===== src/rtl/weight_bank_sequencer_pkg.sv =====
// Shared types and helpers for the weight bank sequencer: FSM state
// encoding, command mode codes and MAC enable-mask builders.
package wbs_pkg;

  typedef enum logic [2:0] {
    IDLE,
    LOAD,
    LAYER,
    SWAP,
    DONE
  } state_t;

  localparam int MODE_W = 3;

  localparam logic [MODE_W-1:0] MODE_IDLE  = 3'd0;
  localparam logic [MODE_W-1:0] MODE_LOAD  = 3'd1;
  localparam logic [MODE_W-1:0] MODE_LAYER = 3'd2;

  // Widest MAC array the mask helpers can describe; callers truncate the
  // result to their own N_MACS with a size cast.
  localparam int MASK_W = 128;

  // Ones over the half-open MAC index range [lo, hi).
  function automatic logic [MASK_W-1:0] range_mask(input int lo, input int hi);
    logic [MASK_W-1:0] m;
    m = '0;
    for (int i = 0; i < MASK_W; i++) begin
      m[i] = (i >= lo) && (i < hi);
    end
    return m;
  endfunction

  // MACs owned by weight group g, each group being gsize MACs wide.
  function automatic logic [MASK_W-1:0] group_mask(input int g, input int gsize);
    return range_mask(g * gsize, (g + 1) * gsize);
  endfunction

  // MACs owned by half h (0 = low groups, 1 = high groups).
  function automatic logic [MASK_W-1:0] half_mask(input int h, input int n_groups,
                                                  input int gsize);
    int span;
    span = (n_groups / 2) * gsize;
    return range_mask(h * span, (h + 1) * span);
  endfunction

endpackage


===== src/rtl/weight_bank_sequencer_if.sv =====
// Command, weight-stream handshake and MAC enable bundle for the weight
// bank sequencer. The master side issues commands and streams weights;
// the slave side is the sequencer itself.
interface weight_bank_sequencer_if
  import wbs_pkg::*;
#(
  parameter int N_MACS  = 8,
  parameter int LEN_W   = 16,
  parameter int LAYER_W = 8
) ();

  logic                start;
  logic [MODE_W-1:0]   mode;
  logic [LEN_W-1:0]    layer_len;
  logic [LAYER_W-1:0]  num_layers;
  logic                w_valid;
  logic                w_ready;
  logic [N_MACS-1:0]   weight_ctrl;
  logic [N_MACS-1:0]   compute_ctrl;
  logic                busy;
  logic                done;
  logic                err;
  logic                loaded;
  logic [15:0]         stall_cycles;

  modport master (
    output start, mode, layer_len, num_layers, w_valid,
    input  w_ready, weight_ctrl, compute_ctrl, busy, done, err, loaded,
           stall_cycles
  );

  modport slave (
    input  start, mode, layer_len, num_layers, w_valid,
    output w_ready, weight_ctrl, compute_ctrl, busy, done, err, loaded,
           stall_cycles
  );

endinterface


===== src/rtl/weight_bank_sequencer_group_loader.sv =====
// Group/beat counter pair that walks a contiguous run of weight groups,
// DEPTH beats per group, under a valid/ready handshake. Used both for the
// full initial load and for the shadow-half load during layering.
module wbs_group_loader
  import wbs_pkg::*;
#(
  parameter  int N_GROUPS = 4,
  parameter  int DEPTH    = 16,
  localparam int GW       = (N_GROUPS > 1) ? $clog2(N_GROUPS) : 1,
  localparam int BW       = (DEPTH > 1) ? $clog2(DEPTH) : 1
) (
  input  logic          clk,
  input  logic          rst,
  input  logic          clear,
  input  logic          enable,
  input  logic          valid,
  input  logic [GW-1:0] first_group,
  input  logic [GW-1:0] last_offset,
  output logic          ready,
  output logic [GW-1:0] group,
  output logic          last_beat,
  output logic          complete
);

  localparam logic [BW-1:0] BEAT_LAST = BW'(DEPTH - 1);

  logic [GW-1:0] group_off;
  logic [BW-1:0] beat;
  logic          done_q;
  logic          xfer;

  assign ready     = enable && !done_q;
  assign xfer      = valid && ready;
  assign group     = first_group + group_off;
  assign complete  = done_q;
  assign last_beat = xfer && (beat == BEAT_LAST) && (group_off == last_offset);

  // Advance the beat on each transfer; wrap into the next group, and latch
  // completion after the final beat of the final group.
  always_ff @(posedge clk) begin
    if (rst || clear) begin
      group_off <= '0;
      beat      <= '0;
      done_q    <= 1'b0;
    end else if (xfer) begin
      if (beat == BEAT_LAST) begin
        beat <= '0;
        if (group_off == last_offset) begin
          done_q <= 1'b1;
        end else begin
          group_off <= group_off + GW'(1);
        end
      end else begin
        beat <= beat + BW'(1);
      end
    end
  end

endmodule


===== src/rtl/weight_bank_sequencer.sv =====
// Weight bank sequencer: full group-by-group weight load, then
// double-buffered multi-layer operation where one half of the groups
// computes while the other half loads the next layer's weights.
// Optional build macro WBS_STALL_CNT_EN enables the layer-stall counter;
// without it stall_cycles is tied to zero.
module weight_bank_sequencer
  import wbs_pkg::*;
#(
  parameter int N_MACS   = 8,
  parameter int N_GROUPS = 4,
  parameter int DEPTH    = 16,
  parameter int LEN_W    = 16,
  parameter int LAYER_W  = 8
) (
  input logic                    clk,
  input logic                    rst,
  weight_bank_sequencer_if.slave bus
);

  localparam int G    = N_MACS / N_GROUPS;
  localparam int HALF = N_GROUPS / 2;
  localparam int GW   = (N_GROUPS > 1) ? $clog2(N_GROUPS) : 1;

  state_t             state;
  state_t             state_next;
  logic               active_half;
  logic               loaded_q;
  logic               err_q;
  logic               comp_done;
  logic [LAYER_W-1:0] layers_left;
  logic [LEN_W-1:0]   len_m1;
  logic [LEN_W-1:0]   comp_cnt;

  logic [GW-1:0]      first_group;
  logic [GW-1:0]      last_offset;
  logic [GW-1:0]      cur_group;
  logic               ld_enable;
  logic               ld_clear;
  logic               ld_ready;
  logic               ld_last_beat;
  logic               ld_complete;

  logic               abort;
  logic               last_layer;
  logic               comp_last;
  logic               layer_finish;
  logic               accept_load;
  logic               accept_layer;

  assign abort        = (state != IDLE) && (bus.mode == MODE_IDLE);
  assign last_layer   = (layers_left == LAYER_W'(1));
  assign comp_last    = !comp_done && (comp_cnt == len_m1);
  assign layer_finish = (comp_done || comp_last) &&
                        (last_layer || ld_complete || ld_last_beat);
  assign accept_load  = (state == IDLE) && bus.start && (bus.mode == MODE_LOAD);
  assign accept_layer = (state == IDLE) && bus.start && (bus.mode == MODE_LAYER) &&
                        loaded_q && (bus.num_layers != '0);

  // Point the shared loader at all groups during LOAD, or at the shadow
  // half during a non-final layer; it is held cleared in every other state.
  always_comb begin
    ld_enable   = 1'b0;
    ld_clear    = 1'b1;
    first_group = '0;
    last_offset = GW'(N_GROUPS - 1);
    if (state == LOAD) begin
      ld_enable = 1'b1;
      ld_clear  = 1'b0;
    end else if (state == LAYER) begin
      ld_enable   = !last_layer;
      ld_clear    = 1'b0;
      first_group = active_half ? '0 : GW'(HALF);
      last_offset = GW'(HALF - 1);
    end
  end

  wbs_group_loader #(
    .N_GROUPS (N_GROUPS),
    .DEPTH    (DEPTH)
  ) u_loader (
    .clk         (clk),
    .rst         (rst),
    .clear       (ld_clear),
    .enable      (ld_enable),
    .valid       (bus.w_valid),
    .first_group (first_group),
    .last_offset (last_offset),
    .ready       (ld_ready),
    .group       (cur_group),
    .last_beat   (ld_last_beat),
    .complete    (ld_complete)
  );

  // State register.
  always_ff @(posedge clk) begin
    if (rst) begin
      state <= IDLE;
    end else begin
      state <= state_next;
    end
  end

  // Next-state decode; an abort always wins over a completion in the same cycle.
  always_comb begin
    state_next = state;
    case (state)
      IDLE: begin
        if (accept_load) begin
          state_next = LOAD;
        end else if (accept_layer) begin
          state_next = LAYER;
        end
      end
      LOAD: begin
        if (abort) begin
          state_next = IDLE;
        end else if (ld_last_beat) begin
          state_next = DONE;
        end
      end
      LAYER: begin
        if (abort) begin
          state_next = IDLE;
        end else if (layer_finish) begin
          state_next = last_layer ? DONE : SWAP;
        end
      end
      SWAP: begin
        state_next = abort ? IDLE : LAYER;
      end
      DONE: begin
        state_next = IDLE;
      end
      default: begin
        state_next = IDLE;
      end
    endcase
  end

  // Command capture, compute counter, half swapping and the loaded flag.
  // A fresh full load restarts layering from the low half.
  always_ff @(posedge clk) begin
    if (rst) begin
      active_half <= 1'b0;
      loaded_q    <= 1'b0;
      err_q       <= 1'b0;
      comp_done   <= 1'b0;
      layers_left <= '0;
      len_m1      <= '0;
      comp_cnt    <= '0;
    end else begin
      err_q <= 1'b0;
      case (state)
        IDLE: begin
          if (accept_load) begin
            loaded_q    <= 1'b0;
            active_half <= 1'b0;
          end else if (accept_layer) begin
            layers_left <= bus.num_layers;
            len_m1      <= (bus.layer_len == '0) ? '0 : bus.layer_len - LEN_W'(1);
            comp_cnt    <= '0;
            comp_done   <= 1'b0;
          end else if (bus.start) begin
            err_q <= 1'b1;
          end
        end
        LOAD: begin
          if (ld_last_beat) begin
            loaded_q <= 1'b1;
          end
        end
        LAYER: begin
          if (comp_last) begin
            comp_done <= 1'b1;
          end else if (!comp_done) begin
            comp_cnt <= comp_cnt + LEN_W'(1);
          end
          if (layer_finish && last_layer) begin
            loaded_q <= 1'b0;
          end
        end
        SWAP: begin
          active_half <= ~active_half;
          layers_left <= layers_left - LAYER_W'(1);
          comp_cnt    <= '0;
          comp_done   <= 1'b0;
        end
        default: begin
        end
      endcase
      if (abort) begin
        loaded_q <= 1'b0;
      end
    end
  end

  // Moore output decode of the MAC enable masks.
  always_comb begin
    bus.weight_ctrl  = '0;
    bus.compute_ctrl = '0;
    if (ld_ready) begin
      bus.weight_ctrl = N_MACS'(group_mask(int'(cur_group), G));
    end
    if ((state == LAYER) && !comp_done) begin
      bus.compute_ctrl = N_MACS'(half_mask(int'(active_half), N_GROUPS, G));
    end
  end

  assign bus.w_ready = ld_ready;
  assign bus.busy    = (state != IDLE);
  assign bus.done    = (state == DONE);
  assign bus.err     = err_q;
  assign bus.loaded  = loaded_q;

`ifdef WBS_STALL_CNT_EN
  logic [15:0] stall_cnt;

  // Count LAYER cycles spent waiting on the shadow load after compute ends.
  always_ff @(posedge clk) begin
    if (rst) begin
      stall_cnt <= '0;
    end else if (accept_load || accept_layer) begin
      stall_cnt <= '0;
    end else if ((state == LAYER) && comp_done && !last_layer && !ld_complete &&
                 (stall_cnt != 16'hFFFF)) begin
      stall_cnt <= stall_cnt + 16'd1;
    end
  end

  assign bus.stall_cycles = stall_cnt;
`else
  assign bus.stall_cycles = '0;
`endif

endmodule


===== src/flat_wrapper.sv =====
// flat-port wrapper written by rule: the top's interface ports become plain ports
module weight_bank_sequencer_flat import wbs_pkg::*;
#(
  parameter int N_MACS   = 8,
  parameter int N_GROUPS = 4,
  parameter int DEPTH    = 16,
  parameter int LEN_W    = 16,
  parameter int LAYER_W  = 8
)
  (clk, rst, bus_start, bus_mode, bus_layer_len, bus_num_layers, bus_w_valid, bus_w_ready, bus_weight_ctrl, bus_compute_ctrl, bus_busy, bus_done, bus_err, bus_loaded, bus_stall_cycles);
  weight_bank_sequencer_if #(.N_MACS(N_MACS), .LEN_W(LEN_W), .LAYER_W(LAYER_W)) bus_i ();
  input logic clk;
  input logic rst;
  input wire logic [$bits(bus_i.start)-1:0] bus_start;
  input wire logic [$bits(bus_i.mode)-1:0] bus_mode;
  input wire logic [$bits(bus_i.layer_len)-1:0] bus_layer_len;
  input wire logic [$bits(bus_i.num_layers)-1:0] bus_num_layers;
  input wire logic [$bits(bus_i.w_valid)-1:0] bus_w_valid;
  output wire logic [$bits(bus_i.w_ready)-1:0] bus_w_ready;
  output wire logic [$bits(bus_i.weight_ctrl)-1:0] bus_weight_ctrl;
  output wire logic [$bits(bus_i.compute_ctrl)-1:0] bus_compute_ctrl;
  output wire logic [$bits(bus_i.busy)-1:0] bus_busy;
  output wire logic [$bits(bus_i.done)-1:0] bus_done;
  output wire logic [$bits(bus_i.err)-1:0] bus_err;
  output wire logic [$bits(bus_i.loaded)-1:0] bus_loaded;
  output wire logic [$bits(bus_i.stall_cycles)-1:0] bus_stall_cycles;
  assign bus_i.start = bus_start;
  assign bus_i.mode = bus_mode;
  assign bus_i.layer_len = bus_layer_len;
  assign bus_i.num_layers = bus_num_layers;
  assign bus_i.w_valid = bus_w_valid;
  assign bus_w_ready = bus_i.w_ready;
  assign bus_weight_ctrl = bus_i.weight_ctrl;
  assign bus_compute_ctrl = bus_i.compute_ctrl;
  assign bus_busy = bus_i.busy;
  assign bus_done = bus_i.done;
  assign bus_err = bus_i.err;
  assign bus_loaded = bus_i.loaded;
  assign bus_stall_cycles = bus_i.stall_cycles;
  weight_bank_sequencer #(.N_MACS(N_MACS), .N_GROUPS(N_GROUPS), .DEPTH(DEPTH), .LEN_W(LEN_W), .LAYER_W(LAYER_W)) u_core (.clk(clk), .rst(rst), .bus(bus_i));
endmodule

===== config.mk =====
export PLATFORM = ihp-sg13g2
export DESIGN_NAME = weight_bank_sequencer_flat
export DESIGN_NICKNAME = d
export VERILOG_FILES = /design/src/rtl/weight_bank_sequencer_pkg.sv /design/src/rtl/weight_bank_sequencer_if.sv /design/src/rtl/weight_bank_sequencer_group_loader.sv /design/src/rtl/weight_bank_sequencer.sv /design/src/flat_wrapper.sv
export SDC_FILE = /design/constraint.sdc
export NUM_CORES = 1
export LEC_CHECK = 0
export ABC_CLOCK_PERIOD_IN_PS = 1600
export BUFFER_PORTS_ARGS = -buffer_cell sg13g2_buf_1
export CORE_MARGIN = 20
export CORE_UTILIZATION = 51
export CTS_CLUSTER_DIAMETER = 40
export DETAILED_ROUTE_END_ITERATION = 8
export PLACE_DENSITY_LB_ADDON = 0.12
export SYNTH_ARGS = -nofsm -noshare
export SYNTH_HDL_FRONTEND = slang
export SYNTH_HIERARCHICAL = 1
export SYNTH_SLANG_ARGS = --single-unit

===== constraint.sdc =====
create_clock -name clk -period 1.6 [get_ports clk]
set_input_delay 0.32 -clock clk [delete_from_list [all_inputs] [get_ports clk]]
set_output_delay 0.32 -clock clk [all_outputs]
set_load 0.005 [all_outputs]

==> results of run 1 <==
[how the worst min path moves through the flow]
stage | endpoint
final | u_core/len_m1[15]
after global routing | u_core/len_m1[15]
after CTS | u_core/len_m1[15]
after detailed placement | u_core/len_m1[8]
after global placement | u_core/len_m1[8]
after floorplan | u_core/len_m1[10]
[worst min-delay path: cells and delay by family]
| family | cells | cell delay (ps) |
|---|---|---|
| and+or+nand+nor | 1 | 40 |
| buffers and inverters | 1 | 70 |
| AOI/OAI and AO/OA | 1 | 50 |
[report_power, final]
part	switching, mW	total, mW	internal [mW]
sequential	0.0390	1.93	1.89
clock	0.284	0.495	0.211
combinational	0.306	0.561	0.256
total	0.628	2.99	2.36
[area by class of cell]
cell class	count	area, um2
flip-flops and latches	54	2658
multi-input cells	311	3217
clock buffers	9	130.6
clock inverters	2	10.89
inverters	15	81.65
tie cells	74	537.1
fillers	644	4180
repair buffers	102	818.3
[metal layers]
layer   wire (um)  up-vias
Metal4        345        0
Metal5          0        -
Metal3       5382       64
Metal1          -     1661
Metal2       6143     1328
[through the flow]
stage | cell area, um2 | setup WS (ps) | setup TNS, ps
after floorplan | 6748 | 15.68 | 0
after global placement | 7114 | 56.38 | 0
after detailed placement | 7114 | 11.78 | 0
after CTS | 7312 | 0.7087 | 0
after global routing | 7454 | -133.5 | -938.1
final | 7454 | -10.48 | -26.19
[logic make-up after synthesis]
| kind of cell | after synthesis | synth area share (%) |
|---|---|---|
| AOI/OAI and AO/OA | 74 | 11.21 |
| DFF | 54 | 42.45 |
| muxes | 1 | 0.3202 |
| other | 3 | 0.3493 |
| buffers and inverters | 52 | 6.667 |
| xor gates and xnor gates | 45 | 10.48 |
| and+or+nand+nor | 191 | 28.53 |
[repair_timing]
item / 4_1_cts / 5_1_grt
setup buffers: 3 / 9
hold buffers: 0 / 0
gates resized for setup: 11 / 22
endpoints found under the setup margin: 9 / 32
cloned: 0 / 0
pin swaps: 3 / 7
[layout by cell type, fill, tap and decap left out, types with 5 or more instances in the layout]
cell type        netlist  routed
sg13g2_and2_1          9       9
sg13g2_a21oi_1        22      20
sg13g2_o21ai_1        45      45
sg13g2_nor2b_2         1       6
sg13g2_or3_1           7       7
sg13g2_nor2_1         44      40
sg13g2_tielo           1      18
sg13g2_tiehi           2      56
sg13g2_nor3_1         21      19
sg13g2_buf_4           4      10
sg13g2_buf_2           2      12
sg13g2_nor4_1          5       5
sg13g2_nand2b_1       10       9
sg13g2_dfrbpq_2        0       7
sg13g2_nand2_1        32      31
sg13g2_nor3_2          4       6
sg13g2_nor2_2          1       5
sg13g2_buf_1          29      86
sg13g2_and4_1          5       5
sg13g2_nand3_1        12      12
sg13g2_nand4_1         7       7
sg13g2_inv_1          15      17
sg13g2_nor2b_1        17      12
sg13g2_dfrbpq_1       54      47
sg13g2_xor2_1         17      17
sg13g2_xnor2_1        28      28
sg13g2_and3_1          5       5
[state kept, by name, indices dropped and copies added (netlist names)]
signal,flops
u_core/layers_left,8
u_core/state,3
u_core/comp_done,1
u_core/bus.err,1
u_core/u_loader/group_off,2
u_core/active_half,1
u_core/len_m1,16
u_core/u_loader/beat,4
u_core/u_loader/complete,1
u_core/bus.loaded,1
u_core/comp_cnt,16
==> impl.org, run 1 <==
** Critical path
- Top fanout value on the critical path :: 6
- Start of the worst register-to-register path :: u_core/layers_left[5]
- Worst-case reg-to-reg path depth :: 11
- Tracing the worst setup path back leads to its startpoint at u_core/state[1].
- Total stage count of the critical path :: 8
- STA puts the critical path data arrival time at 1290 ps.
- The setup check on the worst reg-to-reg path leaves a slack of 120 ps.
- Worst path top cell family by delay :: simple AND/OR/NAND/NOR gates
- For the worst setup path, the data required time is 1280 ps.
- In this design, the critical path's most frequently occurring cell is sg13g2_nor2_2.
- CP max stage delay :: 220 ps
- Critical Path Sink :: bus_weight_ctrl[5]
- The worst setup path is launched from a flop.
- The worst setup path is of the flop to output pin kind.
- Critical path's slowest cell :: sg13g2_dfrbpq_2
- Crit-path cells :: nor2b_2 > nand2b_1 > nor2_2 > xor2_1 > xnor2_1 > nand2_1 > nor2_2 > buf_2
- STA classifies the critical path endpoint as an output pin.
- The number of buffers and inverters on the critical path is 1.
- In this run the critical register-to-register path is captured at u_core/state[2].

** Global route
- Metal2 track utilization from global routing :: 16.93%
- Total congestion overflow after global routing :: 0
- Global routing consumed, on the Metal4 layer, 0% of the routing resources.
- Number of global-route vias before repair :: 3,021
- First-pass GRT wire length :: 18,170 um
- In the global route stage, overall resource usage came out at 7.089%.
- Global Route Metal3 Usage :: 11.97%
- Entering global routing, the biggest net connects 9 pins.
- Global-route layer with the greatest usage :: Metal2
- The initial antenna violation count was 0.

** Power and ir drop
- The worst-case IR drop observed on VDD is 7.636 mV.
- After layout, the design draws a total of 2.987 mW.
- For this design the static power due to leakage is 283.9 nW.
- Power density over the cells :: 400.8 nW/um2

** Yosys
- In this run, distinct cell masters in the synthesized netlist total 38.
- Dominant cell by count in the synthesized netlist :: sg13g2_dfrbpq_1
- Syn Std Cell Area :: 6232 um2
- Commonest cells in the synthesized netlist :: sg13g2_dfrbpq_1, sg13g2_o21ai_1, sg13g2_nor2_1
- Leading cell types by total area after synthesis :: sg13g2_dfrbpq_1, sg13g2_o21ai_1, sg13g2_xnor2_1, sg13g2_nor2_1, sg13g2_xor2_1
- Share of Yosys cell area claimed by the top area cell type :: 42.45%
- For this run, the number of Yosys warnings is 5.
- For this run, the leading register cell type out of synthesis is sg13g2_dfrbpq_1.
- Counting flops and latches in the post-synthesis netlist gives 54.
- Fraction of the yosys area taken by sequential cells :: 42.45%
- The largest total area in the synthesized netlist belongs to sg13g2_dfrbpq_1.
- Mean cell area of the mapped netlist :: 14.84 um2
- After technology mapping, the gate count stands at 420.

** Timing
- The count of pins over their slew limit is 0.
- Setup violations remaining at the end of the flow were counted as 4.
- For the pin with the worst max-slew slack, the measured transition is 291.7 ps.
- Worst-case setup margin in the final layout :: -10.48 ps
- Max-Slew Margin vs Limit :: 88.37%
- Derived from the worst setup path, the maximum achievable clock frequency is 620.9 MHz.
- Pins over their fanout limit :: 0
- Hold timing on the final database bottoms out at a slack of 285.4 ps.
- Setup repair after global routing could not meet its margin everywhere.
- Final min period :: 1610 ps
- Total count of hold-check failures in the final report :: 0
- Final worst clock skew :: 5.277 ps
- The worst path uses 100.7% of the clock period.

** Placement
- Half-perimeter wire length after placement :: 9480 um
- Number of placed instances with taps included :: 545
- Routability-driven placement finished with a final weighted congestion of 0.5364.
- Port Buffer Count :: 51

** Drt
- Antenna Violating Nets Remaining :: 0
- Routed length per placed instance :: 20.94 um
- Routed Wire Length :: 11,870 um
- Number of violations reported at the end of detailed-routing iteration 0 :: 175
- Count of vias placed by the detailed router :: 3,053
- Dividing the detail-routed via count by the number of cells gives 5.384.
- Remaining design rule violation count :: 0
- The first TritonRoute pass finished after 4 iterations.

** CTS
- Clock sink count :: 54
- CTS clock-pin slew for the worst setup and hold paths :: 50 ps
- TritonCTS buffer count :: 9
- Clock tree from TritonCTS :: done
- Largest buffer count on any clock path :: 2
- The clock tree synthesis step divided the H-tree into 3 levels.
- Root Buffer :: sg13g2_buf_4
- For the worst-skew pair, the clock arrives at the later sink with an insertion delay of 230 ps.

** Run status
- Status :: complete, but fails checks
- Violated checks :: setup timing

** Floorplan
- Number of ports placed on the die boundary :: 68
- Vertical die dimension :: 150.5 um
- TAP cells :: 0
- From left edge to right edge, the die measures 150.5 um.
- The die covers 22,660 um2.
- Initial Util :: 53.57%
- The floorplan step defined a core boundary enclosing 11,630 um2.
- FP Rows :: 28

** Min path
- The worst hold path belongs to the class input pin to flop.
- Number of instances on the worst hold path :: 3
- The worst hold path begins at bus_layer_len[15].

** Finish
- The net count of the finished layout is 598.
- Layout cell share with drive strength beyond 1 :: 10.76%
- For this run, the number of standard cells in the final layout without fillers is 567.
- Antenna Cells :: 0
- Area Growth Syn to Fin :: 19.59%
- Final core occ :: 64.07%

** Job
- Across the run, the number of max-cap violations was 0.
(Power assumes the default switching activity.)
==> inputs of run 2 (changes only) <==
--- a/config.mk
+++ b/config.mk
@@ -7,8 +7,10 @@
 export LEC_CHECK = 0
 export ABC_CLOCK_PERIOD_IN_PS = 1600
 export BUFFER_PORTS_ARGS = -buffer_cell sg13g2_buf_1
+export CELL_PAD_IN_SITES_DETAIL_PLACEMENT = 0
+export CELL_PAD_IN_SITES_GLOBAL_PLACEMENT = 2
 export CORE_MARGIN = 20
-export CORE_UTILIZATION = 51
+export CORE_UTILIZATION = 33
 export CTS_CLUSTER_DIAMETER = 40
 export DETAILED_ROUTE_END_ITERATION = 8
 export PLACE_DENSITY_LB_ADDON = 0.12
==> run 2 against run 1 <==
- the run still ends with setup timing unresolved
- global-route usage decreased by 1.5 points
- via count increased by 1.4%
- sequential power hardly changed
- design area grew 2.6%
- critical path depth up 1
- setup slack gained 10 ps
- clock-buffer cell count unchanged
- wire length up 6.0%
==> impl.org, run 2 (synthesis gave the netlist of run 1 again) <==
** CTS
- Largest buffer count on any clock path :: 2
- CTS clock-pin slew for the worst setup and hold paths :: 50 ps
- CTS HTree Levels :: 3
- TritonCTS built the clock tree.
- Clock sink count :: 54
- TritonCTS buffer count :: 9
- For the worst-skew pair, the clock arrives at the later sink with an insertion delay of 240 ps.
- The tree is rooted in a sg13g2_buf_4.

** Critical path
- Worst-case reg-to-reg path depth :: 10
- The most numerous cell type found on the critical path is sg13g2_nor2b_2.
- Critical path's slowest cell :: sg13g2_or4_1
- Critical path required time :: 1280 ps
- Reg-to-Reg End :: u_core/comp_cnt[0]
- Critical path type :: flop to output pin
- Grouping stages by cell kind, the critical path spends the most delay in simple AND/OR/NAND/NOR gates.
- Top fanout value on the critical path :: 2
- Start of the worst register-to-register path :: u_core/comp_cnt[3]
- STA classifies the critical path startpoint as a flop.
- Crit-path cells :: nor2_2 > nand2b_1 > or4_1 > a21oi_2 > nor2_2 > nor2b_2 > nor2b_2 > nor2b_2 > buf_1
- Total buffers and inverters traversed by the critical path :: 1
- In this design, the stage delay of the slowest critical-path cell is 250 ps.
- At the worst endpoint, the arrival time is 1280 ps.
- STA classifies the critical path endpoint as an output pin.
- In this run the register-to-register setup slack is 100 ps.

** Timing
- Setup repair after global routing could not meet its margin everywhere.
- Static timing analysis puts the maximum clock frequency at 624.9 MHz.
- Final max-slew violation count :: 0
- Total count of hold-check failures in the final report :: 0
- The clock arrives with 7.171 ps of skew.
- For the pin with the worst max-slew slack, the measured transition is 292.7 ps.
- Headroom to the max-slew limit came out at 88.33%.
- Setup violations remaining at the end of the flow were counted as 1.
- After layout, the worst setup slack is -0.3316 ps.
- Share of the cycle needed by the critical path after routing :: 100.0%
- Pins over their fanout limit :: 0
- Final min period :: 1600 ps

** Power and ir drop
- Total power for the finished layout comes to 3.035 mW.
- Worst vdd rail ir drop :: 6.978 mV
- Power density over the cells :: 397.0 nW/um2
- Summed over all cells, the static leakage comes to 666.9 nW.

** Drt
- Vias per Instance :: 5.258
- After detailed routing, the average wire length per cell comes to 21.36 um.
- The first detailed-routing pass ran for 4 iterations.
- Routed Wire Length :: 12,580 um
- Remaining design rule violation count :: 0
- The detail route stage leaves a number of antenna-violating nets equal to 0.
- Count of vias placed by the detailed router :: 3,097
- Number of violations reported at the end of detailed-routing iteration 0 :: 89

** Run status
- Violated checks :: setup timing
- The flow ran to the end, but the final reports show violations.

** Floorplan
- Tap insertion was completed with 0 tapcells.
- Initial Util :: 34.44%
- Die Outline Area :: 31,480 um2
- Die width :: 177.4 um
- Number of ports placed on the die boundary :: 68
- The floorplan step set the die height to 177.4 um.
- Core area :: 18,100 um2
- FP Rows :: 35

** Global route
- The first global-routing pass estimated 20,120 um of wire.
- Number of antenna violations at the first check in global routing :: 0
- Summed over all layers, the global routing overflow is 0.
- Number of global-route vias before repair :: 3,312
- Global routing used 5.570% of the available tracks across all layers.
- Entering global routing, the biggest net connects 9 pins.

** Finish
- Net total in the final layout :: 620
- Of the cells placed in the final design, the portion with a size suffix greater than 1 is 11.88%.
- Most common cell after layout, fill and taps aside :: sg13g2_buf_1
- 0 antenna diodes ended up in the layout.
- Highest-count cells in the layout ignoring fill and taps :: sg13g2_buf_1, sg13g2_tiehi, sg13g2_dfrbpq_1
- The area growth from synthesis to layout is 22.68%.
- The largest registers in the layout are u_core/comp_cnt x16, u_core/len_m1 x16, u_core/layers_left x8.

** Min path
- The worst hold path terminates at u_core/layers_left[4].
- Hold Path Class :: input pin to flop
- Along the worst hold path, the cell count comes to 3.
- Critical hold path startpoint :: bus_num_layers[4]

** Placement
- Port Buffer Count :: 51
- Post-placement setup slack :: -9.033 ps
- Gp weighted congestion :: 0.5373
- Half-perimeter wire length after placement :: 10,080 um

** Job
- Max Cap Viol :: 0
==> run 2: changes by cell type in the layout (fill, tap and decap cells not counted), sizes merged <==
cell,previous run,this run
buf,111,133
==> run 2: stage by stage <==
step / hold slack (ps) / setup TNS, ps / instance area (um2) / cells / util, %
5_1_grt: 277.9 / -1103 / 7646 / 589 / 42.25
3_3_place_gp: 285.0 / -0.1074 / 7171 / 551 / 39.62
2_1_floorplan: 270.1 / 0 / 6748 / 491 / -
3_5_place_dp: 286.7 / -22.31 / 7171 / 551 / 39.62
6_report: 279.6 / -0.3316 / 7646 / 589 / 42.25
4_1_cts: 264.2 / -37.14 / 7508 / 581 / 41.48
==> run 2: how the worst max path moves through the flow <==
stage | cells past startpoint | startpoint | to
after floorplan | 13 | u_core/layers_left[2] | u_core/state[2]
after global placement | 10 | bus_num_layers[6] | u_core/comp_cnt[5]
after detailed placement | 9 | bus_mode[1] | u_core/comp_cnt[11]
after CTS | 9 | u_core/layers_left[2] | bus_weight_ctrl[1]
after global routing | 9 | u_core/layers_left[3] | bus_weight_ctrl[1]
final | 9 | u_core/layers_left[3] | bus_weight_ctrl[1]
==> run 2: tightest hold or removal path, cell delays in order <==
cell,delay (ps)
sg13g2_buf_1,60
sg13g2_nor2_1,60
sg13g2_nor4_1,50
==> run 2: power breakdown <==
group | switching (mW) | internal [mW] | total [mW]
combinational | 0.315 | 0.276 | 0.592
clock | 0.305 | 0.212 | 0.517
sequential | 0.0365 | 1.89 | 1.93
total | 0.657 | 2.38 | 3.04
==> run 2: per-layer routing <==
layer   wire length [um]  track usage [%]  vias up  part of all wire (%)
Metal2              6204            12.69     1361                    49
Metal4               115          0.08713        0                  0.91
Metal1                 -                -     1707                     -
Metal5                 0                0        -                     0
Metal3              6258            9.810       29                    50
==> run 2: timing repair <==
| item | 4_1_cts | 5_1_grt |
|---|---|---|
| gates resized for setup | 16 | 22 |
| pin swaps | 2 | 12 |
| setup endpoints to repair | 17 | 45 |
| hold buffers | 0 | 0 |
| gates cloned | 0 | 0 |
| setup buffers | 19 | 11 |
==> run 2: area by class of cell <==
class / instances / area [um2]
multi-input combinational: 311 / 3248
timing repair buffer: 124 / 981.6
sequential: 54 / 2656
clock buffer: 9 / 130.6
fill: 1187 / 10450
inverter: 15 / 81.65
clock inverter: 2 / 10.89
tie: 74 / 537.1
==> inputs of run 3 (changes only) <==
--- a/config.mk
+++ b/config.mk
@@ -13,6 +13,7 @@
 export CORE_UTILIZATION = 33
 export CTS_CLUSTER_DIAMETER = 40
 export DETAILED_ROUTE_END_ITERATION = 8
+export MAX_ROUTING_LAYER = Metal4
 export PLACE_DENSITY_LB_ADDON = 0.12
 export SYNTH_ARGS = -nofsm -noshare
 export SYNTH_HDL_FRONTEND = slang
==> run 3 against run 2 <==
- the flow now finishes without violations
- setup slack improved by 1.7 ps
- clock power barely moved
- design area did not move
- final cell count did not move
- register-to-register slack barely moved
- non-clock buffer count did not move
- maximum frequency rose by 0.10%
- utilization did not move
- via count did not move
- sequential power barely moved
- die area did not move
- combinational power barely moved
- critical path type unchanged
==> impl.org, run 3 (synthesis gave the netlist of run 1 again) <==
** Timing
- Pins over their fanout limit :: 0
- Setup-violating endpoint count in the final report :: 0
- The count of pins over their slew limit came to 0.
- Final worst clock skew :: 6.494 ps
- Setup repair after global routing missed its margin :: true
- Headroom to the max-slew limit came out at 88.29%.
- Final min period :: 1599 ps
- Of the available clock period, the critical path in the final layout requires 99.92%.
- Total count of hold-check failures in the final report :: 0
- Derived from the worst setup path, the maximum achievable clock frequency is 625.5 MHz.
- At the pin with the least slew margin, the transition time is 293.7 ps.

** CTS
- The tree is rooted in a sg13g2_buf_4.
- Largest buffer count on any clock path :: 2
- CTS HTree Levels :: 3
- CTS clock-pin slew for the worst setup and hold paths :: 50 ps
- TritonCTS buffer count :: 9
- Clock tree from TritonCTS :: done
- Clock latency on the worst-skew pair :: 240 ps
- Buffers inserted to repair hold after CTS numbered 0.
- For this design, the sink count on the clock tree is 54.

** Drt
- In the routed design, unresolved DRC markers number 0.
- Once detail routing completed, the nets flagged for antenna violations numbered 0.
- The detailed router finished its first iteration with 87 violations.
- Routed Wire Length :: 12,590 um
- Dividing the detail-routed via count by the number of cells gives 5.258.
- Count of vias placed by the detailed router :: 3,097
- Before antenna repair, the detailed router went through 4 iterations.
- Routed length per placed instance :: 21.37 um

** Finish
- In the layout the commonest cells are sg13g2_buf_1, sg13g2_tiehi, sg13g2_dfrbpq_1.
- Most common cell after layout, fill and taps aside :: sg13g2_buf_1
- Counting the fill cells in the layout gives 1,187.
- The largest registers in the layout are u_core/comp_cnt x16, u_core/len_m1 x16, u_core/layers_left x8.
- Cells fill 42.25% of the core in the end.
- Of the cells placed in the final design, the portion with a size suffix greater than 1 is 11.88%.
- The final layout contains 620 nets.
- From synthesis to final layout, the design area changed by 22.68%.
- Antenna Cells :: 0

** Floorplan
- Initial Util :: 34.44%
- The initialized floorplan defines 35 standard-cell rows.
- The floorplan step defined a core boundary enclosing 18,100 um2.
- Die Outline Area :: 31,480 um2
- During I/O placement, the number of pins put on the boundary was 68.
- The die is 177.4 um tall.
- TAP cells :: 0
- In this run the horizontal extent of the chip is 177.4 um.

** Power and ir drop
- Per report_power, the combinational group accounts for 19.5% of the total.
- Sequential cells burn 63.4% of the power.
- The completed layout was analyzed and its total power is 3.037 mW.
- Clock group share of total power :: 17.1%
- Power density over the cells :: 397.2 nW/um2
- Worst vdd rail ir drop :: 6.977 mV
- Of the total power, the share spent switching nets is 21.68%.
- For this design the static power due to leakage is 666.9 nW.
- In this run the power spent charging and discharging nets is 658.4 uW.
- Int Pwr :: 2.378 mW

** Global route
- Number of antenna violations at the first check in global routing :: 0
- The first global-routing pass estimated 20,100 um of wire.
- Pin count of the biggest net entering global routing :: 9
- All-layer global routing usage :: 7.728%
- Total congestion overflow after global routing :: 0
- The via count of the first global-routing pass was 3,334.

** Critical path
- Following the worst setup path forward leads to its endpoint at bus_weight_ctrl[1].
- At the worst endpoint, the required time is 1280 ps.
- CP Launch Point :: u_core/layers_left[3]
- STA classifies the critical path endpoint as an output pin.
- The worst register-to-register path begins at u_core/layers_left[4].
- Of all nets on the critical path, the largest fanout is 2.
- For the worst setup path, the data arrival time is 1280 ps.
- The critical path is of the flop to output pin type.
- Worst-case register-to-register setup slack :: 100 ps
- Sort of element at the start of the critical path :: flop
- Worst-case reg-to-reg path depth :: 13
- The endpoint identified for the worst register-to-register timing path is u_core/state[2].

** Placement
- Input and output buffers added on the ports amount to 51.
- Once detailed placement completed, the half-perimeter wirelength came to 10,080 um.
- Routability-driven placement finished with a final weighted congestion of 0.6702.

** Run status
- The run finished with clean final reports.

** Min path
- The tightest min-delay check is of the input pin to flop type.

** Job
- Max Cap Viol :: 0
[run 3: worst min path at each step]
stage,slack (ps),depth (start not counted),to,start
after floorplan,270,2,u_core/len_m1[10],u_core/len_m1[10]
after global routing,280,3,u_core/layers_left[2],bus_num_layers[2]
after detailed placement,290,2,u_core/len_m1[1],u_core/len_m1[1]
after global placement,290,2,u_core/len_m1[9],u_core/len_m1[9]
after CTS,260,3,u_core/layers_left[4],bus_num_layers[4]
final,280,3,u_core/layers_left[4],bus_num_layers[4]
[run 3: power groups by stage]
| stage | combinational (mW) | sequential [mW] | clock, mW |
|---|---|---|---|
| 5_1_grt | 0.670 | 1.93 | 0.580 |
| 4_1_cts | 0.554 | 1.92 | 0.538 |
| 6_report | 0.592 | 1.93 | 0.518 |
| 2_1_floorplan | 0.309 | 1.94 | 0 |
| 3_5_place_dp | 0.465 | 1.95 | 0 |
| 3_3_place_gp | 0.466 | 1.95 | 0 |
[run 3: per-layer routing]
| layer | up-vias | share of wire, % | routed length (um) | track usage, % |
|---|---|---|---|---|
| Metal5 | - | 0 | 0 | - |
| Metal4 | 0 | 0.80 | 101 | 0.08713 |
| Metal3 | 28 | 50 | 6258 | 9.832 |
| Metal2 | 1366 | 49 | 6225 | 12.62 |
| Metal1 | 1703 | - | - | - |
[run 3: timing repair]
action | 4_1_cts | 5_1_grt
pin swaps | 2 | 11
gates resized for setup | 16 | 22
gates cloned | 0 | 0
setup endpoints to repair | 17 | 45
setup buffers | 19 | 11
[run 3: layout make-up]
cell class	count	area, um2	share of cell area, %
multi-input combinational	311	3248	42.48
tie	74	537.1	7.024
sequential	54	2656	34.74
clock buffer	9	130.6	1.709
timing repair buffer	124	981.6	12.84
clock inverter	2	10.89	0.1424
inverter	15	81.65	1.068
[run 3: stage by stage]
step           std cells  TNS, ps  hold slack, ps  setup WS [ps]  area [um2]
6_report             589        0           280.0          1.340        7646
5_1_grt              589    -1104           278.1         -108.5        7646
4_1_cts              581   -37.14           264.2         -13.44        7508
3_5_place_dp         551   -22.31           286.7         -9.033        7171
3_3_place_gp         551  -0.1074           285.0        -0.1074        7171
2_1_floorplan        491        0           270.1          15.68        6748
[run 3: worst max-delay path, stage by stage (launching register included)]
cell,delay [ps]
sg13g2_dfrbpq_2,200
sg13g2_nor2_2,60
sg13g2_nand2b_1,80
sg13g2_or4_1,240
sg13g2_a21oi_2,80
sg13g2_nor2_2,40
sg13g2_nor2b_2,90
sg13g2_nor2b_2,80
sg13g2_nor2b_2,90
sg13g2_buf_1,80
